## config.mk

```make
export PLATFORM = asap7
export DESIGN_NAME = pgcb_burst_sched_flat
export DESIGN_NICKNAME = d
export VERILOG_FILES = /design/src/rtl/pgcb_burst_sched_if.sv /design/src/rtl/pgcb_burst_sched.sv /design/src/flat_wrapper.sv
export SDC_FILE = /design/constraint.sdc
export NUM_CORES = 1
export LEC_CHECK = 0
export ABC_AREA = 1
export BUFFER_PORTS_ARGS = -buffer_cell BUFx2_ASAP7_75t_R
export CAP_MARGIN = 20
export CORE_MARGIN = 1.5
export CORE_UTILIZATION = 60
export CORNER = TC
export CTS_BUF_LIST = BUFx4_ASAP7_75t_R BUFx8_ASAP7_75t_R BUFx16f_ASAP7_75t_R
export DETAILED_ROUTE_END_ITERATION = 7
export PLACE_DENSITY = 0.86
export SLEW_MARGIN = 20
export SYNTH_ARGS = -nofsm -noshare
export SYNTH_HDL_FRONTEND = slang
export SYNTH_SLANG_ARGS = --single-unit
```

## constraint.sdc

```tcl
# times in ps, capacitances in fF
create_clock -name clk -period 550 [get_ports clk]
set_clock_uncertainty 5 [all_clocks]
set_input_delay 55 -clock clk [delete_from_list [all_inputs] [get_ports clk]]
set_output_delay 55 -clock clk [all_outputs]
set_load 3 [all_outputs]
```

## src/rtl/pgcb_burst_sched_if.sv

```systemverilog
// Bundle between the burst scheduler, its requesters (req/len/gnt/done/err/busy/pcnt)
// and the shared pulse-generator/counter chain (pg_trg/pg_rdy/pg_pout).
interface pgcb_burst_sched_if #(
   parameter int unsigned NREQ   = 4,
   parameter int unsigned LEN_W  = 8,
   parameter int unsigned PCNT_W = 8
);
   logic [NREQ-1:0]       req;
   logic [NREQ*LEN_W-1:0] len;
   logic [NREQ-1:0]       gnt;
   logic [NREQ-1:0]       done;
   logic                  err;
   logic                  busy;
   logic [PCNT_W-1:0]     pcnt;
   logic                  pg_trg;
   logic                  pg_rdy;
   logic                  pg_pout;

   // master: requesters plus the chain; slave: the scheduler
   modport master (
      output req, len, pg_rdy, pg_pout,
      input  gnt, done, err, busy, pcnt, pg_trg
   );

   modport slave (
      input  req, len, pg_rdy, pg_pout,
      output gnt, done, err, busy, pcnt, pg_trg
   );
endinterface

```

## src/rtl/pgcb_burst_sched.sv

```systemverilog
// Round-robin burst scheduler sharing one PGCB trigger chain between NREQ requesters.
// Define PGCB_SCHED_ABORT_EN to let a granted requester end its burst early by dropping REQ.
module pgcb_burst_sched #(
   parameter int unsigned NREQ    = 4,
   parameter int unsigned LEN_W   = 8,
   parameter int unsigned TIMEOUT = 1000,
   parameter int unsigned PCNT_W  = 8
) (
   input logic               clk,
   input logic               r_n,
   pgcb_burst_sched_if.slave bus
);
   localparam int unsigned      PTR_W    = (NREQ > 1) ? $clog2(NREQ) : 1;
   localparam int unsigned      TMR_W    = $clog2(TIMEOUT + 1);
   localparam logic [TMR_W-1:0] TMR_LAST = TMR_W'(TIMEOUT - 1);
   localparam logic [PTR_W-1:0] PTR_LAST = PTR_W'(NREQ - 1);

   typedef enum logic [2:0] {IDLE, GRANT, FIRE, WAIT, FIN} state_t;

   state_t            state_q, state_d;
   logic [NREQ-1:0]   gnt_q, gnt_d;
   logic [PTR_W-1:0]  rr_q, rr_d;
   logic [LEN_W-1:0]  rem_q, len_win;
   logic [TMR_W-1:0]  timer_q;
   logic [PCNT_W-1:0] pcnt_q;
   logic              trg_q, tmo_q, rdy_q, pout_q;
   logic              rdy_rise, pout_rise;
   logic              win_vld;
   logic [PTR_W-1:0]  win, cand;
   int unsigned       idx;
   logic              do_grant, do_fire, do_dec, do_tmo;
   logic              stop_after_shot;

   assign rdy_rise  = bus.pg_rdy  & ~rdy_q;
   assign pout_rise = bus.pg_pout & ~pout_q;

   // First set request at or above the rr pointer, wrapping once around
   always_comb begin
      win_vld = 1'b0;
      win     = '0;
      idx     = 0;
      cand    = '0;
      for (int unsigned k = 0; k < NREQ; k++) begin
         idx = 32'(rr_q) + k;
         if (idx >= NREQ) idx = idx - NREQ;
         cand = PTR_W'(idx);
         if (!win_vld && bus.req[cand]) begin
            win_vld = 1'b1;
            win     = cand;
         end
      end
   end

   always_comb begin
      gnt_d   = '0;
      len_win = '0;
      for (int unsigned k = 0; k < NREQ; k++) begin
         if (PTR_W'(k) == win) begin
            gnt_d[k] = 1'b1;
            len_win  = bus.len[k*LEN_W +: LEN_W];
         end
      end
      rr_d = (win == PTR_LAST) ? '0 : win + 1'b1;
   end

`ifdef PGCB_SCHED_ABORT_EN
   logic own_req, abort_q;

   assign own_req         = |(bus.req & gnt_q);
   // A drop seen at any point in WAIT ends the burst once the shot in flight returns
   assign stop_after_shot = abort_q | ~own_req;

   always_ff @(posedge clk or negedge r_n) begin
      if (!r_n) begin
         abort_q <= 1'b0;
      end else if (do_grant) begin
         abort_q <= 1'b0;
      end else if (state_q == WAIT && !own_req) begin
         abort_q <= 1'b1;
      end
   end
`else
   assign stop_after_shot = 1'b0;
`endif

   always_ff @(posedge clk or negedge r_n) begin
      if (!r_n) state_q <= IDLE;
      else      state_q <= state_d;
   end

   always_comb begin
      state_d  = state_q;
      do_grant = 1'b0;
      do_fire  = 1'b0;
      do_dec   = 1'b0;
      do_tmo   = 1'b0;
      unique case (state_q)
         IDLE: begin
            if (win_vld) begin
               do_grant = 1'b1;
               state_d  = GRANT;
            end
         end
         GRANT: state_d = (rem_q == '0) ? FIN : FIRE;
         FIRE: begin
`ifdef PGCB_SCHED_ABORT_EN
            if (!own_req) begin
               state_d = FIN;
            end else
`endif
            if (bus.pg_rdy) begin
               do_fire = 1'b1;
               state_d = WAIT;
            end
         end
         WAIT: begin
            // A returning shot wins over a timeout landing in the same cycle
            if (rdy_rise) begin
               do_dec  = 1'b1;
               state_d = (rem_q == LEN_W'(1) || stop_after_shot) ? FIN : FIRE;
            end else if (timer_q == TMR_LAST) begin
               do_tmo  = 1'b1;
               state_d = FIN;
            end
         end
         FIN:     state_d = IDLE;
         default: state_d = IDLE;
      endcase
   end

   always_ff @(posedge clk or negedge r_n) begin
      if (!r_n) begin
         gnt_q   <= '0;
         rr_q    <= '0;
         rem_q   <= '0;
         timer_q <= '0;
         pcnt_q  <= '0;
         trg_q   <= 1'b0;
         tmo_q   <= 1'b0;
         rdy_q   <= 1'b0;
         pout_q  <= 1'b0;
      end else begin
         rdy_q  <= bus.pg_rdy;
         pout_q <= bus.pg_pout;
         trg_q  <= do_fire;
         if (do_grant) begin
            gnt_q  <= gnt_d;
            rem_q  <= len_win;
            rr_q   <= rr_d;
            pcnt_q <= '0;
            tmo_q  <= 1'b0;
         end else begin
            if (state_q == FIN) gnt_q <= '0;
            if (do_dec)         rem_q <= rem_q - 1'b1;
            if (do_tmo)         tmo_q <= 1'b1;
            if (state_q != IDLE && pout_rise && pcnt_q != '1) pcnt_q <= pcnt_q + 1'b1;
         end
         if (do_fire)              timer_q <= '0;
         else if (state_q == WAIT) timer_q <= timer_q + 1'b1;
      end
   end

   assign bus.gnt    = gnt_q;
   assign bus.busy   = (state_q != IDLE);
   assign bus.done   = (state_q == FIN) ? gnt_q : '0;
   assign bus.err    = (state_q == FIN) & tmo_q;
   assign bus.pcnt   = pcnt_q;
   assign bus.pg_trg = trg_q;
endmodule

```

## src/flat_wrapper.sv

```systemverilog
// flat-port wrapper written by rule: the top's interface ports become plain ports
module pgcb_burst_sched_flat 
#(
   parameter int unsigned NREQ    = 4,
   parameter int unsigned LEN_W   = 8,
   parameter int unsigned TIMEOUT = 1000,
   parameter int unsigned PCNT_W  = 8
)
  (clk, r_n, bus_req, bus_len, bus_pg_rdy, bus_pg_pout, bus_gnt, bus_done, bus_err, bus_busy, bus_pcnt, bus_pg_trg);
  pgcb_burst_sched_if #(.NREQ(NREQ), .LEN_W(LEN_W), .PCNT_W(PCNT_W)) bus_i ();
  input logic clk;
  input logic r_n;
  input wire logic [$bits(bus_i.req)-1:0] bus_req;
  input wire logic [$bits(bus_i.len)-1:0] bus_len;
  input wire logic [$bits(bus_i.pg_rdy)-1:0] bus_pg_rdy;
  input wire logic [$bits(bus_i.pg_pout)-1:0] bus_pg_pout;
  output wire logic [$bits(bus_i.gnt)-1:0] bus_gnt;
  output wire logic [$bits(bus_i.done)-1:0] bus_done;
  output wire logic [$bits(bus_i.err)-1:0] bus_err;
  output wire logic [$bits(bus_i.busy)-1:0] bus_busy;
  output wire logic [$bits(bus_i.pcnt)-1:0] bus_pcnt;
  output wire logic [$bits(bus_i.pg_trg)-1:0] bus_pg_trg;
  assign bus_i.req = bus_req;
  assign bus_i.len = bus_len;
  assign bus_i.pg_rdy = bus_pg_rdy;
  assign bus_i.pg_pout = bus_pg_pout;
  assign bus_gnt = bus_i.gnt;
  assign bus_done = bus_i.done;
  assign bus_err = bus_i.err;
  assign bus_busy = bus_i.busy;
  assign bus_pcnt = bus_i.pcnt;
  assign bus_pg_trg = bus_i.pg_trg;
  pgcb_burst_sched #(.NREQ(NREQ), .LEN_W(LEN_W), .TIMEOUT(TIMEOUT), .PCNT_W(PCNT_W)) u_core (.clk(clk), .r_n(r_n), .bus(bus_i));
endmodule
```

Yosys cells after proc, flatten, opt, wreduce, memory -nomap -nowiden
Cells that the tools add are included.
{"block": "op_classes", "add_sub_neg": 11, "magnitude_cmp": 8, "eq_ne": 14, "muxes": 56, "n_bitwise": 5, "reduce_logical": 18}
{"op": "two-way mux 8 bit", "count": 8}
{"op": "two-way mux 1 bit", "count": 23}
{"op": "two-way mux 10 bit", "count": 2}
{"op": "two-way mux 2 bit", "count": 9}
{"op": "two-way mux 3 bit", "count": 6}
{"op": "less-than comparator 2 x 3 -> 1 bit, second input constant", "count": 4}
{"op": "two-way mux 4 bit", "count": 3}
{"op": "case mux 3 bit (4 select lines)", "count": 1}
{"op": "adder 10 x 1 -> 10 bit, second input constant", "count": 1}
{"op": "== test 10 bit, second input constant", "count": 1}
{"op": "nonzero test 2 bit", "count": 5}
{"op": "greater-or-equal comparator 3 bit, second input constant", "count": 3}
{"op": "adder 8 x 1 -> 8 bit, second input constant", "count": 1}
{"op": "binary-select mux 1 bit (select 2 bit)", "count": 4}
{"op": "== test 8 x 1 -> 1 bit, second input constant", "count": 1}
{"op": "logical NOT 8 bit", "count": 1}
{"op": "inequality test 8 bit, second input constant", "count": 1}
{"op": "subtractor 2 x 1 -> 2 bit, second input constant", "count": 4}
{"op": "subtractor 8 x 1 -> 8 bit, second input constant", "count": 1}
{"op": "adder 2 x 2 -> 3 bit, second input constant", "count": 2}
{"op": "== test 3 x 2 -> 1 bit, second input constant", "count": 2}
{"op": "logical AND 1 bit", "count": 5}
{"op": "== test 2 bit, first input constant", "count": 2}
{"op": "adder 2 x 1 -> 3 bit, second input constant", "count": 1}
{"op": "other kinds (16)", "count": 21}
{"block": "totals", "ff_bits": 39, "inputBits": 40, "wordCells": 122}

Depth between registers and ports, before layout
Gate-level depths: netlist of run 1.
{"block": "depth", "ltp_word": 20, "mapped_depth": 13, "ltp_nobuf": 12}

Least setup slack after synthesis of run 1
Ideal clock, no wire load.
{"block": "synth_path", "path_kind": "register to register", "start": "reg u_core.rr_q[0]", "end": "reg u_core.pcnt_q[0], in the netlist u_core.bus.pcnt[0]", "t_arrival_ps": 336.5, "setup_slack_ps": 189.5, "stages_incl_launch_ff": 11, "path_cell_list": "DFFASRHQNx1 -> BUFx12f -> NAND2x2 -> NAND2x2 -> NOR2x2 -> AND3x1 -> NOR2x2 -> INVx2 -> BUFx3 -> AND2x2 -> OA21x2"}
{"block": "synth_via", "elab_chain_cells": 17, "word_cells_on_any_way": 37, "classes_between": "add/sub: 7; order compare: 4; mux: 19; reduce/logical: 7"}
{"element": "start, declared", "line_no": "pgcb_burst_sched.sv:22", "rtl": "logic [PTR_W-1:0] rr_q, rr_d;"}
{"element": "start signal, assigned", "line_no": "pgcb_burst_sched.sv:149", "rtl": "rr_q <= rr_d;"}
{"element": "branches (longest 13 deep; another with adder 2 x 1 -> 3 bit)"}
{"element": "two-way mux 1 bit *", "line_no": "pgcb_burst_sched.sv:47", "rtl": "if (!win_vld && bus.req[cand]) begin"}
{"element": "two-way mux 1 bit *", "line_no": "pgcb_burst_sched.sv:99", "rtl": "if (win_vld) begin"}
{"element": "two-way mux 1 bit *", "line_no": "pgcb_burst_sched.sv:97", "rtl": "unique case (state_q)"}
{"element": "two-way mux 8 bit / nonzero test 2 bit (equally long branches)"}
{"element": "end signal, assigned", "line_no": "pgcb_burst_sched.sv:156", "rtl": "if (state_q != IDLE && pout_rise && pcnt_q != '1) pcnt_q <= pcnt_q + 1'b1;"}
{"element": "end, declared", "line_no": "pgcb_burst_sched.sv:25", "rtl": "logic [PCNT_W-1:0] pcnt_q;"}
Every way passes the cells marked *. The select of a mux whose other input is x is not followed.
A chain may end at the register's enable or synchronous reset.

Worst setup path in the final report of run 1
{"block": "layout_path", "start": "reg u_core.rr_q[0]", "end": "reg u_core.rr_q[1]"}
{"block": "layout_via", "elab_chain_cells": 16, "word_cells_on_any_way": 42, "classes_between": "add/sub: 8; order compare: 4; eq/ne: 1; mux: 23; reduce/logical: 6"}
{"element": "branches (longest 16 deep; another with adder 2 x 1 -> 3 bit)"}
Parallel ways; which one is timed is not known. The select of a mux whose other input is x is not followed.

==> impl_metrics.yaml, run 1 <==
layout:
  n_antenna_cell: 0
  fillerInstances: 372
  finalInstanceArea_um2: 51.5
  drive_gt1_frac: 0.278
  area_of_the_multi_input_gates_um2: 25.1
  most_common_cell_after_layout_fill_and_taps_aside: "BUFx2_ASAP7_75t_R"
  most-common-layout-cells: "BUFx2_ASAP7_75t_R, INVx1_ASAP7_75t_R, DFFASRHQNx1_ASAP7_75t_R, TIEHIx1_ASAP7_75t_R, NAND2x1_ASAP7_75t_R"
  layout-area-overhead-vs-synth_pct: 17.8
  final_nets: 481
  register_area_um2: 14.8
power_and_ir_drop:
  clockPowerShare: 0.082
  p_int_mw: 0.292
  p_per_area_nw_per_um2: 12200
  power.switching_fraction: 0.536
  p_seq_frac: 0.213
  combPwrFrac: 0.705
  vdd_drop_max_mv: 4.48
  p_leak_nw: 34.1
  fin_total_pwr_mw: 0.630
  power_switching_mw: 0.337
cts:
  clock_sinks: 39
  clock-root-buffer: "BUFx4_ASAP7_75t_R"
  clk-insertion-delay-late_ps: 57
  cts_tree: "done"
  h-tree-depth: 2
  postCtsSetupRepairBufs: 0
  clkSlewWorstSetupHoldPaths_ps: 27
  tritoncts.num_buffers: 5
  clock_path_buffers: 2
grt:
  total_routing_usage_gr: 0.0783
  global_route.overflow_total: 0
  first_global_vias: 3093
  grt_start_max_net_pins: 40
  grt_pass1_wl_um: 1410
synth:
  ys_ff_latch: 39
  cell_type_with_the_largest_total_area_after_synthesis: "DFFASRHQNx1_ASAP7_75t_R"
  netlist.area_leader.share: 0.338
  synth_area_leaders: "DFFASRHQNx1_ASAP7_75t_R, AOI21x1_ASAP7_75t_R, NAND2x1_ASAP7_75t_R"
  post_synth_inst_count: 345
  yosys_warnings: 1
  yosys_cell_types: 32
  post_synth_instance_area_um2: 43.8
  ys_seq_area_frac: 0.338
  syn_avg_cell_area_um2: 0.127
worst_setup_path:
  startpoint_of_the_worst_setup_timing_path: "u_core.rr_q[0]$_DFFE_PN0P_"
  timing.reg2reg.worst_path_depth: 11
  cp_data_required_time_ps: 582
  timing.critical_path.cells: "BUFx3 -> NOR2x1 -> OAI21x1 -> NAND2x1 -> NOR3x1 -> AOI21x1 -> NAND2x2 -> INVx1 -> NAND2x1 -> AO21x1 -> OAI21x1"
  critical_path.endpoint_type: "register"
  critical-path-top-delay-family: "simple AND/OR/NAND/NOR gates"
  worst_r2r_startpoint: "u_core.rr_q[0]$_DFFE_PN0P_"
  worst_path_max_delay_cell: "DFFASRHQNx1_ASAP7_75t_R"
  worst-path-buf-inv: 2
  path_class: "reg2reg"
  critical_path_depth: 11
  cp-start-kind: "register"
  critical_path.max_fanout: 19
  critical_path_arrival_ps: 497
  worst_path_largest_cell_delay_ps: 116
run_status:
  outcome: "completed"
worst_hold_path:
  timing.hold.worst.class: "in2reg"
  min_delay_path_depth: 2
  worstHoldStart: "bus_pg_pout"
sta:
  tightestPinTransition_ps: 180
  final-max-slew-violation-count: 0
  timing.slew.headroom: 0.439
  setup_tns_ps: 0
  max_freq_ghz: 2.15
  finalSetupViolCount: 0
  hold_viol: 0
  final.period_utilization: 0.846
  setup_ws_ps: 84.7
  rsz0062_at_grt: "false"
  finalWorstPathRequiredPeriod_ps: 465
die:
  floorplan.core_area_um2: 71.0
  initial_cell_density_of_the_core: 0.617
  dieWidth_um: 11.5
  row_count: 31
  design.portCount: 59
  die_area_um2: 133
  die_height_um: 11.5
routing:
  m4_length_um: 79
  route.detailed.wl_per_inst_um: 1.66
  post-route-drc-count: 0
  drt_pass1_iterations: 2
  m2_length_um: 289
  route.antenna.remaining_nets: 0
  detailroute.wirelength.m3_um: 426
  dr_total_vias: 3243
  drt-initial-drc-count: 76
  route.detailed.vias_per_inst: 6.43
  wirelength_um: 839
placement:
  gpl.final_weighted_congestion: 0.556
  dp_slack_ps: 87.7
  hpwl_um: 686
  port_buffers: 58
  post_dp_cell_area_um2: 50.4
run:
  max_cap_violations: 0
-- flip-flops by register name, summed over array words and instances (netlist names) --
| signal | count |
|---|---|
| u_core.bus.gnt | 4 |
| u_core.bus.pcnt | 8 |
| u_core.bus.pg_trg | 1 |
| u_core.pout_q | 1 |
| u_core.rdy_q | 1 |
| u_core.rem_q | 8 |
| u_core.rr_q | 2 |
| u_core.state_q | 3 |
| u_core.timer_q | 10 |
| u_core.tmo_q | 1 |
-- final timing paths --
path | to | slack (ps)
worst max-delay path | u_core.rr_q[1]$_DFFE_PN0P_ | 85
worst min-delay path | u_core.pout_q$_DFF_PN0_ | 9
worst max register to register | u_core.rr_q[1]$_DFFE_PN0P_ | 85
worst min register to register | u_core.bus.pcnt[1]$_DFFE_PN0P_ | 67
max in group asynchronous | u_core.state_q[1]$_DFFE_PN0P_ | 479
min in group asynchronous | u_core.bus.pcnt[7]$_DFFE_PN0P_ | 18
-- power groups by stage --
stage | sequential, mW | clock [mW] | combinational, mW
floorplan | 0.126 | 0 | 0.431
global placement | 0.135 | 0 | 0.436
detailed placement | 0.136 | 0 | 0.443
CTS | 0.134 | 0.0518 | 0.444
global route | 0.137 | 0.0544 | 0.466
finish | 0.134 | 0.0517 | 0.444
-- per-layer routing --
layer  share of wire  up-vias  track usage
M5             0.051        0       0.0236
M4             0.094       45       0.0208
M6                 0        0            0
M2              0.34     1718        0.171
M7                 0        -            0
M3              0.51      198        0.163
M1                 -     1282            -
-- per-stage QoR --
stage	hold WS [ps]	std cells	util
after floorplan	28.8	383	-
after detailed placement	56.8	494	0.710
after CTS	7.89	504	0.726
after global routing	6.04	504	0.726
final	8.81	504	0.726
after global placement	56.7	494	0.710
-- cells by family (layout without fill, tap and decap cells) --
kind of cell    after synthesis  after routing  synth area share
flops                        39             39             0.338
other cells                   1             39          0.000999
simple gates                134            134             0.313
xor+xnor                      4              4            0.0150
compound gates               97             97             0.245
buf+inv                      70            129            0.0879
-- cell usage after synthesis (all sizes together) --
master and count:
AND5 2, NOR3 18, XOR2 3, NAND2 40
NOR2 33, AO21 18, BUF 11, OAI21 18
INV 59, AOI21 32, AND2 22, AO32 11
AOI221 1, OR3 1, AND4 3, XNOR2 1
OA211 1, AND3 13, TIEHI 1, AOI211 1
DFFASRHQN 39, OA21 15, OR2 2
-- worst register-to-register path: stages, from the launching register on --
cell and delay (ps):
DFFASRHQNx1_ASAP7_75t_R 116, BUFx3_ASAP7_75t_R 47, NOR2x1_ASAP7_75t_R 15, OAI21x1_ASAP7_75t_R 13
NAND2x1_ASAP7_75t_R 27, NOR3x1_ASAP7_75t_R 22, AOI21x1_ASAP7_75t_R 56, NAND2x2_ASAP7_75t_R 62
INVx1_ASAP7_75t_R 36, NAND2x1_ASAP7_75t_R 12, AO21x1_ASAP7_75t_R 25, OAI21x1_ASAP7_75t_R 9
-- repair_timing --
action                                 CTS  global route
resized for setup                        0             0
hold buffers                             2             0
endpoints found under the hold margin    2             0
-- layout make-up --
cell class | instances | area share
Clock buffer | 5 | 0.00990
Clock inverter | 3 | 0.00934
Inverter | 59 | 0.0506
Multi-Input combinational cell | 235 | 0.487
Sequential cell | 39 | 0.287
Tap cell | 62 | 0.0351
Tie cell | 39 | 0.0331
Timing Repair Buffer | 62 | 0.0883
Note: power is estimated with default switching activity, not from simulation.
==> run 2: changes to the inputs <==
- CORE_UTILIZATION: 60 -> 52
- PLACE_DENSITY: 0.86 -> 0.79
- clock period: 550 -> 390 ps (I/O delays scaled with it)
==> impl_metrics.yaml, run 2 (synthesis results as in run 1) <==
run_status:
  outcome: "completed"
grt:
  m4_usage: 0.0226
  top_usage_layer: "M2"
  gr-usage-m2: 0.159
  grt_start_max_net_pins: 40
  first_global_vias: 3186
  global_route.overflow_total: 0
  grt_pass1_wl_um: 1430
  total_routing_usage_gr: 0.0712
  globalRoutem3Util: 0.144
routing:
  wirelength_um: 860
  route.antenna.remaining_nets: 0
  post-route-drc-count: 0
  drt-initial-drc-count: 72
  route.detailed.wl_per_inst_um: 1.62
  drt_pass1_iterations: 2
  dr_total_vias: 3321
  route.detailed.vias_per_inst: 6.24
worst_setup_path:
  worst_r2r_startpoint: "u_core.rr_q[0]$_DFFE_PN0P_"
  critical_path_arrival_ps: 409
  cp_data_required_time_ps: 427
  path_class: "reg2reg"
  startpoint_of_the_worst_setup_timing_path: "u_core.rr_q[0]$_DFFE_PN0P_"
  critical_path.endpoint_type: "register"
  cp-start-kind: "register"
  critical_path.max_fanout: 14
layout:
  layout-area-overhead-vs-synth_pct: 22.6
  registers.top_by_ff_count: "u_core.timer_q"
  final_nets: 505
  most-common-layout-cells: "BUFx2_ASAP7_75t_R, INVx1_ASAP7_75t_R, DFFASRHQNx1_ASAP7_75t_R, TIEHIx1_ASAP7_75t_R, NAND2x1_ASAP7_75t_R"
  final-instance-count-excl-fill: 532
  fillerInstances: 470
  largest_register_ff_count: 10
  drive_gt1_frac: 0.315
  finalInstanceArea_um2: 53.7
  finish.utilization: 0.660
  n_antenna_cell: 0
  most_common_cell_after_layout_fill_and_taps_aside: "BUFx2_ASAP7_75t_R"
placement:
  hpwl_um: 687
  post_dp_cell_area_um2: 51.3
  dp_slack_ps: 17.6
  gpl.final_weighted_congestion: 0.546
  numPlacedInstances: 506
  port_buffers: 58
power_and_ir_drop:
  p_int_mw: 0.466
  clockPowerShare: 0.076
  p_seq_frac: 0.188
  p_per_area_nw_per_um2: 17800
  fin_total_pwr_mw: 0.955
  p_leak_nw: 36.6
  combPwrFrac: 0.735
  power.switching_fraction: 0.512
  power_switching_mw: 0.489
  vdd_drop_max_mv: 6.88
cts:
  clock-root-buffer: "BUFx4_ASAP7_75t_R"
  clock_path_buffers: 2
  cts_tree: "done"
  h-tree-depth: 2
  clk-insertion-delay-late_ps: 59
  tritoncts.num_buffers: 5
  clock_sinks: 39
  clkSlewWorstSetupHoldPaths_ps: 26
sta:
  finalWorstPathRequiredPeriod_ps: 372
  timing.slew.headroom: 0.470
  setup_ws_ps: 17.9
  final-max-slew-violation-count: 0
  setup_tns_ps: 0
  rsz0062_at_grt: "false"
  final.period_utilization: 0.954
  finalSetupViolCount: 0
  tightestPinTransition_ps: 170
  max_freq_ghz: 2.69
  hold_viol: 0
  hold-worst-slack_ps: 3.79
die:
  die_height_um: 12.2
  dieWidth_um: 12.2
  initial_cell_density_of_the_core: 0.538
  die_area_um2: 148
  design.portCount: 59
  floorplan.core_area_um2: 81.3
  row_count: 33
run:
  max_cap_violations: 0
worst_hold_path:
  timing.hold.worst.class: "in2async"
==> run 2: changes by cell type in the layout (fill, tap and decap cells not counted) <==
cell	change
BUFx3_ASAP7_75t_R	+13
BUFx2_ASAP7_75t_R	+10
BUFx6f_ASAP7_75t_R	+1
==> run 2: routing by layer <==
metal  vias to the layer above  wire [µm]
M7                           -          0
M6                           0          0
M5                           0         46
M4                          41         83
M3                         194        419
M2                        1756        310
M1                        1330          -
==> run 2: layout make-up <==
| class | instances | area, µm² | share of cell area |
|---|---|---|---|
| flip-flops and latches | 39 | 14.8 | 0.275 |
| tie cells | 39 | 1.71 | 0.0318 |
| clock inverters | 3 | 0.481 | 0.00896 |
| inverters | 59 | 2.61 | 0.0486 |
| clock buffers | 5 | 0.510 | 0.00951 |
| multi-input cells | 235 | 25.1 | 0.468 |
| repair buffers | 86 | 6.56 | 0.122 |
| well taps | 66 | 1.92 | 0.0359 |
==> run 2: path summary, 6_finish.rpt <==
path                       cells after the start                              to  slack, ps
setup / recovery                              12     u_core.rem_q[6]$_DFFE_PN0P_         18
hold / removal                                 1  u_core.bus.pcnt[5]$_DFFE_PN0P_          4
setup reg to reg                              12     u_core.rem_q[6]$_DFFE_PN0P_         18
hold reg to reg                                2  u_core.bus.pcnt[5]$_DFFE_PN0P_         67
max in group asynchronous                      1   u_core.state_q[1]$_DFFE_PN0P_        341
min in group clk                               5     u_core.rem_q[6]$_DFFE_PN0P_         10
==> run 2: critical path, stage by stage, from the launching register on <==
cell and delay [ps]:
DFFASRHQNx1_ASAP7_75t_R 59, BUFx3_ASAP7_75t_R 40, INVx2_ASAP7_75t_R 17, NAND2x1_ASAP7_75t_R 23, NAND2x2_ASAP7_75t_R 14, NOR2x2_ASAP7_75t_R 18
AND3x1_ASAP7_75t_R 42, NOR2x2_ASAP7_75t_R 22, NOR2x1_ASAP7_75t_R 39, INVx1_ASAP7_75t_R 26, NAND2x1_ASAP7_75t_R 21, AOI21x1_ASAP7_75t_R 13
AOI21x1_ASAP7_75t_R 12
==> run 2: repair_timing <==
item / in CTS / in global routing
resized for setup: 0 / 0
endpoints found under the setup margin: 0 / 1
endpoints found under the hold margin: 11 / 0
hold buffers: 12 / 0
setup buffers: 0 / 6
==> run 2: power by group through the flow <==
stage | registers (mW) | clock network, mW | logic [mW]
final | 0.180 | 0.0730 | 0.702
after CTS | 0.180 | 0.0734 | 0.668
after detailed placement | 0.183 | 0 | 0.665
after floorplan | 0.178 | 0 | 0.607
after global routing | 0.183 | 0.0770 | 0.738
after global placement | 0.181 | 0 | 0.657
==> run 3: changes to the inputs <==
- CELL_PAD_IN_SITES_DETAIL_PLACEMENT: default -> 0
- CELL_PAD_IN_SITES_GLOBAL_PLACEMENT: default -> 1
- CORE_UTILIZATION: 52 -> 40
- CTS_BUF_LIST: BUFx4_ASAP7_75t_R BUFx8_ASAP7_75t_R BUFx16f_ASAP7_75t_R -> default
- PLACE_DENSITY: 0.79 -> default
- PLACE_DENSITY_LB_ADDON: default -> 0.1
==> impl_metrics.yaml, run 3 (synthesis results as in run 1) <==
routing:
  route.antenna.remaining_nets: 0
  dr_total_vias: 3308
  drt_pass1_iterations: 3
  post-route-drc-count: 0
  route.detailed.wl_per_inst_um: 1.64
  route.detailed.vias_per_inst: 6.14
  drt-initial-drc-count: 97
  wirelength_um: 885
worst_setup_path:
  critical_path_arrival_ps: 411
  critical_path.max_fanout: 21
  cp_data_required_time_ps: 439
  critical_path.endpoint_type: "register"
  path_class: "reg2reg"
  cp-start-kind: "register"
die:
  die_height_um: 13.5
  design.portCount: 59
  row_count: 38
  dieWidth_um: 13.5
  die_area_um2: 181
  floorplan.core_area_um2: 107
  initial_cell_density_of_the_core: 0.409
sta:
  timing.slew.headroom: 0.424
  final-max-slew-violation-count: 0
  finalSetupViolCount: 0
  setup_tns_ps: 0
  finalWorstPathRequiredPeriod_ps: 362
  rsz0062_at_grt: "false"
  max_freq_ghz: 2.76
  tightestPinTransition_ps: 184
  hold_viol: 0
  final.period_utilization: 0.929
placement:
  port_buffers: 58
  gpl.final_weighted_congestion: 0.541
  hpwl_um: 706
cts:
  post_cts_resize_count: 0
  clkSlewWorstSetupHoldPaths_ps: 36
  cts_hold_buffers: 12
  cts_tree: "done"
  clk-insertion-delay-late_ps: 54
  tritoncts.num_buffers: 5
  clock_path_buffers: 2
  postCtsSetupRepairBufs: 0
  clock-root-buffer: "BUFx2_ASAP7_75t_R"
  h-tree-depth: 2
  clock_sinks: 39
layout:
  most-common-layout-cells: "BUFx2_ASAP7_75t_R, INVx1_ASAP7_75t_R, DFFASRHQNx1_ASAP7_75t_R, TIEHIx1_ASAP7_75t_R, NAND2x1_ASAP7_75t_R"
  largest_register_ff_count: 10
  drive_gt1_frac: 0.311
  final_nets: 502
  registers.top_by_ff_count: "u_core.timer_q"
  n_antenna_cell: 0
  fillerInstances: 651
  most_common_cell_after_layout_fill_and_taps_aside: "BUFx2_ASAP7_75t_R"
  layout-area-overhead-vs-synth_pct: 22.2
power_and_ir_drop:
  p_per_area_nw_per_um2: 17400
  clockPowerShare: 0.078
  vdd_drop_max_mv: 8.02
  power.switching_fraction: 0.517
  combPwrFrac: 0.728
  p_seq_frac: 0.194
  p_leak_nw: 36.2
  fin_total_pwr_mw: 0.930
  power_switching_mw: 0.481
  p_int_mw: 0.449
worst_hold_path:
  timing.hold.worst.class: "in2async"
grt:
  total_routing_usage_gr: 0.0600
  grt_pass1_wl_um: 1440
  grt_start_max_net_pins: 40
  global_route.overflow_total: 0
  first_global_vias: 3241
run:
  max_cap_violations: 0
run_status:
  outcome: "completed"
## run 3: cell types whose count changed in the layout (fill, tap and decap cells not counted)
cell / delta
BUFx2_ASAP7_75t_R: +6
BUFx3_ASAP7_75t_R: -3
BUFx4_ASAP7_75t_R: -5
BUFx8_ASAP7_75t_R: +2
CKINVDCx5p33_ASAP7_75t_R: -1
INVx3_ASAP7_75t_R: -1
INVx4_ASAP7_75t_R: -1
## run 3: layout make-up
cell class	count	area [µm²]	area share
clock buffers	8	0.787	0.0147
flip-flops and latches	39	14.8	0.276
inverters	59	2.61	0.0488
multi-input cells	235	25.1	0.469
well taps	76	2.22	0.0414
repair buffers	83	6.30	0.118
tie cells	39	1.71	0.0319
## run 3: worst max-delay path: stages, from the launching register on
cell and delay, ps:
DFFASRHQNx1_ASAP7_75t_R 66, BUFx6f_ASAP7_75t_R 31, INVx2_ASAP7_75t_R 14, NAND2x1_ASAP7_75t_R 14
NAND2x1_ASAP7_75t_R 18, NOR2x2_ASAP7_75t_R 21, NAND2x1_ASAP7_75t_R 24, NOR2x2_ASAP7_75t_R 18
OAI21x1_ASAP7_75t_R 20, BUFx3_ASAP7_75t_R 44, INVx1_ASAP7_75t_R 23, NAND2x1_ASAP7_75t_R 17
AO21x1_ASAP7_75t_R 25, OAI21x1_ASAP7_75t_R 12
## run 3: power groups by stage
stage               sequential, mW  combinational [mW]  clock, mW
floorplan                    0.178               0.607          0
detailed placement           0.183               0.680          0
global route                 0.183               0.716     0.0764
finish                       0.180               0.678     0.0726
CTS                          0.180               0.683     0.0730
global placement             0.184               0.678          0
## run 3: final timing paths
kind	startpoint	end	slack, ps	cells past startpoint
min	r_n	u_core.bus.pcnt[3]$_DFFE_PN0P_	4	1
max	u_core.rr_q[0]$_DFFE_PN0P_	u_core.rr_q[1]$_DFFE_PN0P_	28	13
min reg2reg	u_core.tmo_q$_DFFE_PN0P_	u_core.tmo_q$_DFFE_PN0P_	65	2
max reg2reg	u_core.rr_q[0]$_DFFE_PN0P_	u_core.rr_q[1]$_DFFE_PN0P_	28	13
min in group clk	bus_pg_pout	u_core.pout_q$_DFF_PN0_	10	3
max in group asynchronous	r_n	u_core.state_q[2]$_DFFE_PN0P_	333	1
## run 3: per-stage QoR
step / hold WS (ps) / instance area [µm²] / util / setup slack, ps / cells
after floorplan: 12.8 / 45.4 / - / 29.5 / 383
after CTS: 8.75 / 53.5 / 0.500 / 27.9 / 539
after global routing: 6.78 / 53.5 / 0.500 / 10.4 / 539
final: 4.39 / 53.5 / 0.500 / 27.5 / 539
after detailed placement: 41.0 / 51.8 / 0.485 / 31.0 / 519
after global placement: 40.7 / 51.8 / 0.485 / 31.9 / 519
## run 3: routing by layer
metal  wire, µm  GRT usage  vias up
M5           51     0.0214        0
M2          347      0.133     1795
M3          424      0.118      144
M4           61     0.0193       46
M6            0          0        0
M7            0          0        -
M1            -          -     1323
